**config.mk**
```make
export PLATFORM = ihp-sg13g2
export DESIGN_NAME = clk_div_cfg_ctrl
export DESIGN_NICKNAME = d
export VERILOG_FILES = /design/src/rtl/clk_div_cfg_ctrl.sv
export SDC_FILE = /design/constraint.sdc
export NUM_CORES = 1
export LEC_CHECK = 0
export BUFFER_PORTS_ARGS = -buffer_cell sg13g2_buf_2
export CORE_MARGIN = 20
export CORE_UTILIZATION = 30
export CTS_BUF_LIST = sg13g2_buf_16
export DETAILED_ROUTE_END_ITERATION = 16
export GPL_TIMING_DRIVEN = 1
export PLACE_DENSITY = 0.46
export SLEW_MARGIN = 20
export SYNTH_ARGS = -nofsm -noshare
export SYNTH_HDL_FRONTEND = slang
export SYNTH_SLANG_ARGS = --single-unit
export TNS_END_PERCENT = 100
```
**constraint.sdc**
```tcl
create_clock -name clk -period 2.01 [get_ports clk]
set_input_delay 0.201 -clock clk [delete_from_list [all_inputs] [get_ports clk]]
set_output_delay 0.201 -clock clk [all_outputs]
set_load 0.03 [all_outputs]
```
**src/rtl/clk_div_cfg_ctrl.sv**
```systemverilog
// Sequences run-time reprogramming of a configurable clock divider: park the output mux on
// refclk, load the new ratio, wait for the divider to settle, then reselect the divided clock.
module clk_div_cfg_ctrl #(
    parameter int unsigned MAX_DIV      = 64,
    parameter int unsigned RESET_HDIV   = 0,
    parameter int unsigned SEL_WAIT     = 4,
    parameter int unsigned SETTLE_EXTRA = 4,
    localparam int unsigned W           = $clog2(MAX_DIV)
) (
    input  logic         clk,
    input  logic         rst_n,
    input  logic         cfg_req,
    input  logic [W-1:0] cfg_half_div_less_1,
    input  logic         cfg_bypass,
    input  logic         dft_en,
    output logic         cfg_ack,
    output logic         cfg_busy,
    output logic [W-1:0] half_div_less_1,
    output logic         divclk_sel
);

    localparam int unsigned CntW = $clog2(2 * MAX_DIV + SETTLE_EXTRA + 1);

    localparam logic [2:0] StIdle   = 3'd0;
    localparam logic [2:0] StDesel  = 3'd1;
    localparam logic [2:0] StLoad   = 3'd2;
    localparam logic [2:0] StSettle = 3'd3;
    localparam logic [2:0] StResel  = 3'd4;
    localparam logic [2:0] StAck    = 3'd5;

    logic [2:0]      state_q, state_d;
    logic [CntW-1:0] cnt_q, cnt_d;
    logic [W-1:0]    nd_q, nd_d;
    logic            bp_q, bp_d;
    logic [W-1:0]    hdiv_q, hdiv_d;
    logic            sel_q, sel_d;
    logic            ack_q, ack_d;
    logic            busy_q, busy_d;
    logic [CntW-1:0] settle_m1;

    // S - 1 = 2*(nd+1) + SETTLE_EXTRA - 1 = 2*nd + SETTLE_EXTRA + 1
    assign settle_m1 = (CntW'(nd_q) << 1) + CntW'(SETTLE_EXTRA + 1);

    always_comb begin
        state_d = state_q;
        cnt_d   = cnt_q;
        nd_d    = nd_q;
        bp_d    = bp_q;
        hdiv_d  = hdiv_q;
        sel_d   = sel_q;
        case (state_q)
            StIdle: begin
                if (cfg_req && !dft_en) begin
                    nd_d = cfg_half_div_less_1;
                    bp_d = cfg_bypass;
                    // Already running the requested ratio on the divided clock: nothing to do.
                    if (!cfg_bypass && (cfg_half_div_less_1 == hdiv_q) && sel_q) begin
                        state_d = StAck;
                    end else begin
                        state_d = StDesel;
                        sel_d   = 1'b0;
                        cnt_d   = CntW'(SEL_WAIT - 1);
                    end
                end
            end
            StDesel: begin
                if (cnt_q == '0) begin
                    state_d = bp_q ? StAck : StLoad;
                end else begin
                    cnt_d = cnt_q - CntW'(1);
                end
            end
            StLoad: begin
                hdiv_d  = nd_q;
                cnt_d   = settle_m1;
                state_d = StSettle;
            end
            StSettle: begin
                if (cnt_q == '0) begin
                    state_d = StResel;
                end else begin
                    cnt_d = cnt_q - CntW'(1);
                end
            end
            StResel: begin
                sel_d   = 1'b1;
                state_d = StAck;
            end
            StAck: begin
                state_d = StIdle;
            end
            default: begin
                state_d = StIdle;
            end
        endcase
    end

    assign ack_d  = (state_d == StAck);
    assign busy_d = (state_d != StIdle);

    always_ff @(posedge clk or negedge rst_n) begin
        if (!rst_n) begin
            state_q <= StIdle;
            cnt_q   <= '0;
            nd_q    <= '0;
            bp_q    <= 1'b0;
            hdiv_q  <= W'(RESET_HDIV);
            sel_q   <= 1'b0;
            ack_q   <= 1'b0;
            busy_q  <= 1'b0;
        end else begin
            state_q <= state_d;
            cnt_q   <= cnt_d;
            nd_q    <= nd_d;
            bp_q    <= bp_d;
            hdiv_q  <= hdiv_d;
            sel_q   <= sel_d;
            ack_q   <= ack_d;
            busy_q  <= busy_d;
        end
    end

    assign cfg_ack         = ack_q;
    assign cfg_busy        = busy_q;
    assign half_div_less_1 = hdiv_q;
    // DFT forces refclk without disturbing the sequence in flight.
    assign divclk_sel      = sel_q & ~dft_en;

endmodule

```
; After elaboration in Yosys (flattened, before gate mapping)
; Cells that the tools add are included.
[totals]
ff_bits = 27
output_inout_bits = 9
word_cells = 48
[op_classes]
bitwise_logic = 2
eq_ne = 9
reduce_logical = 14
mux = 13
add_sub_neg = 2
[op_table]
columns = cell, count
row1 = $mux 8, 3
row2 = $pmux 8 s3, 1
row3 = $mux 3, 5
row4 = $pmux 3 s5, 1
row5 = $add 7x3->8 const B, 1
row6 = $logic_not 8->1, 1
row7 = $sub 8x1->8 const B, 1
row8 = $eq 3x2->1 const B, 2
row9 = $eq 3x3->1 const B, 2
row10 = $eq 6x6->1, 1
row11 = $ne 2x2->1 const B, 3
row12 = $reduce_bool 3->1, 2
row13 = $reduce_and 4->1, 1
row14 = $eq 3x1->1 const B, 1
row15 = $logic_and 1x1->1, 3
row16 = $logic_not 3->1, 1
row17 = $reduce_and 3->1, 1
row18 = $logic_not 1->1, 2
row19 = $mux 1, 2
row20 = $pmux 1 s2, 1
row21 = $reduce_and 2->1, 1
row22 = $reduce_bool 2->1, 1
row23 = $reduce_or 2->1, 1
row24 = $and 1x1->1, 1
row25 = $not 1->1, 1

; Longest topological paths before layout
[logic_depth]
ltp_word = 7
mapped_depth = 7
mapped_depth_nobuf = 5

; Worst setup path before layout
; No wires, ideal clock.
[synth_path]
kind = register to register
from = register hdiv_q[3], in the netlist half_div_less_1[3]
to = register cnt_q[7]
period_less_slack_ps = 1184
t_required_ps = 1892
path_slack_ps = 826
path_buffers = 1
setup_time_ps = 118
arrival_time_ps = 1066
stages_incl_launch_ff = 7
cell_sequence = dfrbpq_1 xor2_1 nor4_2 nand4_1 buf_1 and3_2 mux2_1
[synth_between]
elab_chain_len = 5
[synth_lines]
columns = element, line_no
row1 = start: declaration, 35  ; logic [W-1:0] hdiv_q, hdiv_d;
row2 = start signal: assignment, 107  ; hdiv_q <= W'(RESET_HDIV);
row3 = start signal: assignment, 116  ; hdiv_q <= hdiv_d;
row4 = $eq 6x6->1, 57  ; if (!cfg_bypass && (cfg_half_div_less_1 == hdiv_q) && sel_q) begin
row5 = $logic_and 1x1->1 (2 in a row), 57
row6 = $ne 2x2->1 (no line), n/a
row7 = $reduce_and 4->1 (no line), n/a
row8 = end signal: assignment, 113  ; cnt_q <= cnt_d;
row9 = end: declaration, 32  ; logic [CntW-1:0] cnt_q, cnt_d;
; Every way passes these cells.
; A chain may end at the register's enable or synchronous reset.

; Worst setup path in the final report
[layout_path]
from = register cnt_q[0]
to = register cnt_q[7]
[layout_between]
elab_chain_len = 3
elab_cells_between_ends = 6
cone_classes = add/sub: 1 / eq/ne: 1 / mux: 2 / reduce/logical: 2
[layout_lines]
columns = element
row1 = $sub 8x1->8 / $logic_not 8->1 (equally long branches)
row2 = $mux 8 / $ne 2x2->1 (equally long branches)
row3 = $pmux 8 s3 / $reduce_and 4->1 (equally long branches)
; Several ways; a longest one is shown, not always the timed one. The select of a mux whose other input is x is not followed.

==> metrics.csv <==
stage;metric;value;unit
floorplan;die area;18400;µm²
synthesis;complex-gate fraction of the synthesized area;7.88;%
place;Port Buffer Count;19;
place;DP HPWL;3980;µm
sta;max-fanout violation count;0;
synthesis;flops & latches, synth;27;
clocking;H-tree Lvls;2;
power;leakage;354;nW
power;worst vdd ir;0.00722;V
detailed_routing;WL final;5040;µm
floorplan;Die Ht;136;µm
detailed_routing;DRC violations left;0;
floorplan;# rows;24;
detailed_routing;WL Metal4;40;µm
power;Pwr per Cell Area;786;nW/µm²
synthesis;Post-Synthesis Cells;149;
sta;Worst Skew;1.76;ps
sta;Max-slew headroom;81.4;%
detailed_routing;Routed Antenna Nets;0;
cells_and_area;Post-Layout Cell Count;178;
sta;fin crit share;70.8;%
sta;Final Max Tran Viols;0;
cells_and_area;Fill cells;572;
floorplan;Tapcells;0;
clocking;cts repair resizes;0;
status;status;finished clean;
sta;final hold violation count;0;
synthesis;Syn Std Cell Area;2740;µm²
clocking;CTS max path bufs;2;
critical_path;startpoint class of the critical path;register;
cells_and_area;commonest non-fill, non-tap cell in the layout;dfrbpq_1;
synthesis;YS warnings;1;
min_path;type of the worst min-delay path;input pin to asynchronous set/reset pin;
sta;RSZ-0062 raised after global routing;false;
critical_path;Setup Crit Path Kind;register to register;
critical_path;Crit path max-delay family;simple AND/OR/NAND/NOR gates;
clocking;CTS Root Cell;buf_16;
cells_and_area;synth-to-layout area growth;15.4;%
synthesis;post-synthesis simple-gate area fraction;24.1;%
detailed_routing;DR pass1 iterations;4;
grt;gr usage total;3.88;%
cells_and_area;share of layout cells above drive strength 1;20.8;%
detailed_routing;drt wl/cell;28.3;µm
clocking;CTS hold repair buffers;0;
sta;Final min period;1420;ps
clocking;cts bufs inserted;5;
floorplan;Ports;20;
cells_and_area;nets@finish;190;
floorplan;Initial Utilization;31.8;%
cells_and_area;diodes inserted;0;
clocking;CTS Sinks;27;
synthesis;main combinational cell family by area after synthesis;simple AND/OR/NAND/NOR gates;
critical_path;required time of the critical path;2030;ps
detailed_routing;Metal3 wire length;2300;µm
synthesis;post-synthesis xor/xnor area fraction;6.36;%
clocking;Skew-Pair Late Insertion Delay;140;ps
clocking;Clk pin slew, worst setup/hold paths;20;ps
synthesis;mux contribution to synthesized area;10.6;%
critical_path;R2R setup slack;590;ps
synthesis;syn_area_per_cell;18.4;µm²
detailed_routing;drt first-iter violations;45;
grt;number of global-route vias before repair;1239;
floorplan;Die X;136;µm
power;power consumption;2.48;mW
detailed_routing;Metal2 wire length;2710;µm
critical_path;CP Cell Sequence;nor3_2 -> nand4_1 -> nor2b_2 -> buf_1 -> and3_2 -> mux2_1;
critical_path;Critical Path AT;1440;ps
sta;Final setup viols;0;
sta;final worst setup slack;587;ps
grt;initial antenna violation count;0;
critical_path;CP max-delay cell;nand4_1;
place;Placed Cells;172;
synthesis;Synth cell types;34;
synthesis;Most used DFF post-synth;dfrbpq_1;
sta;fmax;703;MHz
sta;TNS Setup;0;ps
place;GP Congestion;0.519;
grt;pin count of the biggest net entering global routing;9;
critical_path;slowest stage delay, CP;320;ps
synthesis;Seq/Total Area, Yosys;48.3;%
clocking;CTS tree;done;
critical_path;Crit Path Max Fanout;7;
run;number of max-cap violations;0;
place;pre-CTS setup slack;579;ps
detailed_routing;post-DR vias/cell;6.72;
critical_path;CP Buf/Inv Count;1;
cells_and_area;most frequent cells in the layout;dfrbpq_1 (27), buf_2 (19), mux2_1 (16), o21ai_1 (14);
synthesis;syn_nets;160;
sta;Least-Margin Pin Slew;466;ps
grt;GRT overflow;0;
floorplan;Core Area;8620;µm²
critical_path;CP Capture Type;register;
clocking;# Post-CTS Setup Buffers;0;
detailed_routing;DR vias;1197;
sta;final hold slack;266;ps
grt;first-pass GRT wire length;7800;µm
-- area by class of cell --
| type | count | area [µm²] | share of cell area [%] |
|---|---|---|---|
| Inverter | 4 | 21.8 | 0.689 |
| Clock buffer | 5 | 227 | 7.18 |
| Sequential cell | 27 | 1320 | 41.8 |
| Multi-Input combinational cell | 112 | 1340 | 42.4 |
| Timing Repair Buffer | 29 | 245 | 7.75 |
| Clock inverter | 1 | 5.44 | 0.172 |
-- logic make-up (layout without fill, tap and decap cells) --
kind of cell / count (synthesis) / after routing
simple gates: 62 / 62
flops: 27 / 27
compound gates: 22 / 22
mux: 16 / 16
xor+xnor: 12 / 12
buf+inv: 10 / 39
-- sequential cells by signal, summed over array words and instances (netlist names) --
| register | count |
|---|---|
| half_div_less_1 | 6 |
| cfg_busy | 1 |
| cnt_q | 8 |
| nd_q | 6 |
| state_q | 3 |
| sel_q | 1 |
| bp_q | 1 |
| cfg_ack | 1 |
-- final timing paths --
check / cells past startpoint / to / start
min in group clk: 2 / nd_q[1] / cfg_half_div_less_1[1]
max in group asynchronous: 3 / cfg_ack / rst_n
setup reg to reg: 6 / cnt_q[7] / cnt_q[0]
hold reg to reg: 1 / half_div_less_1[3] / half_div_less_1[3]
setup / recovery: 6 / cnt_q[7] / cnt_q[0]
hold / removal: 1 / half_div_less_1[1] / rst_n
-- through the flow --
stage	util, %	instance area [µm²]
3_3_place_gp	34.0	2930
2_1_floorplan	-	2740
6_report	36.7	3160
5_1_grt	36.7	3160
4_1_cts	36.7	3160
3_5_place_dp	34.0	2930
-- synth_stat cells, drive strengths merged (5+ instances only) --
| master | number | area [µm²] |
|---|---|---|
| and4 | 5 | 79.8 |
| mux2 | 16 | 290 |
| dfrbpq | 27 | 1320 |
| xor2 | 8 | 116 |
| nor2 | 8 | 61.7 |
| nand2 | 9 | 68.9 |
| nand3 | 5 | 45.4 |
| buf | 6 | 54.4 |
| nand4 | 10 | 109 |
| o21ai | 14 | 127 |
-- where the power goes --
group / switching [mW] / internal [mW] / total, mW
clock network: 0.157 / 0.364 / 0.521
logic: 0.366 / 0.379 / 0.746
registers: 0.164 / 1.05 / 1.22
-- metal layers --
metal | vias up | global-route usage [%] | share of wire, %
Metal4 | 0 | 0 | 0.79
Metal3 | 12 | 6.38 | 46
Metal2 | 570 | 9.48 | 54
Metal5 | - | 0 | 0
Metal1 | 615 | - | -
Power figures use the tool's default switching activity.
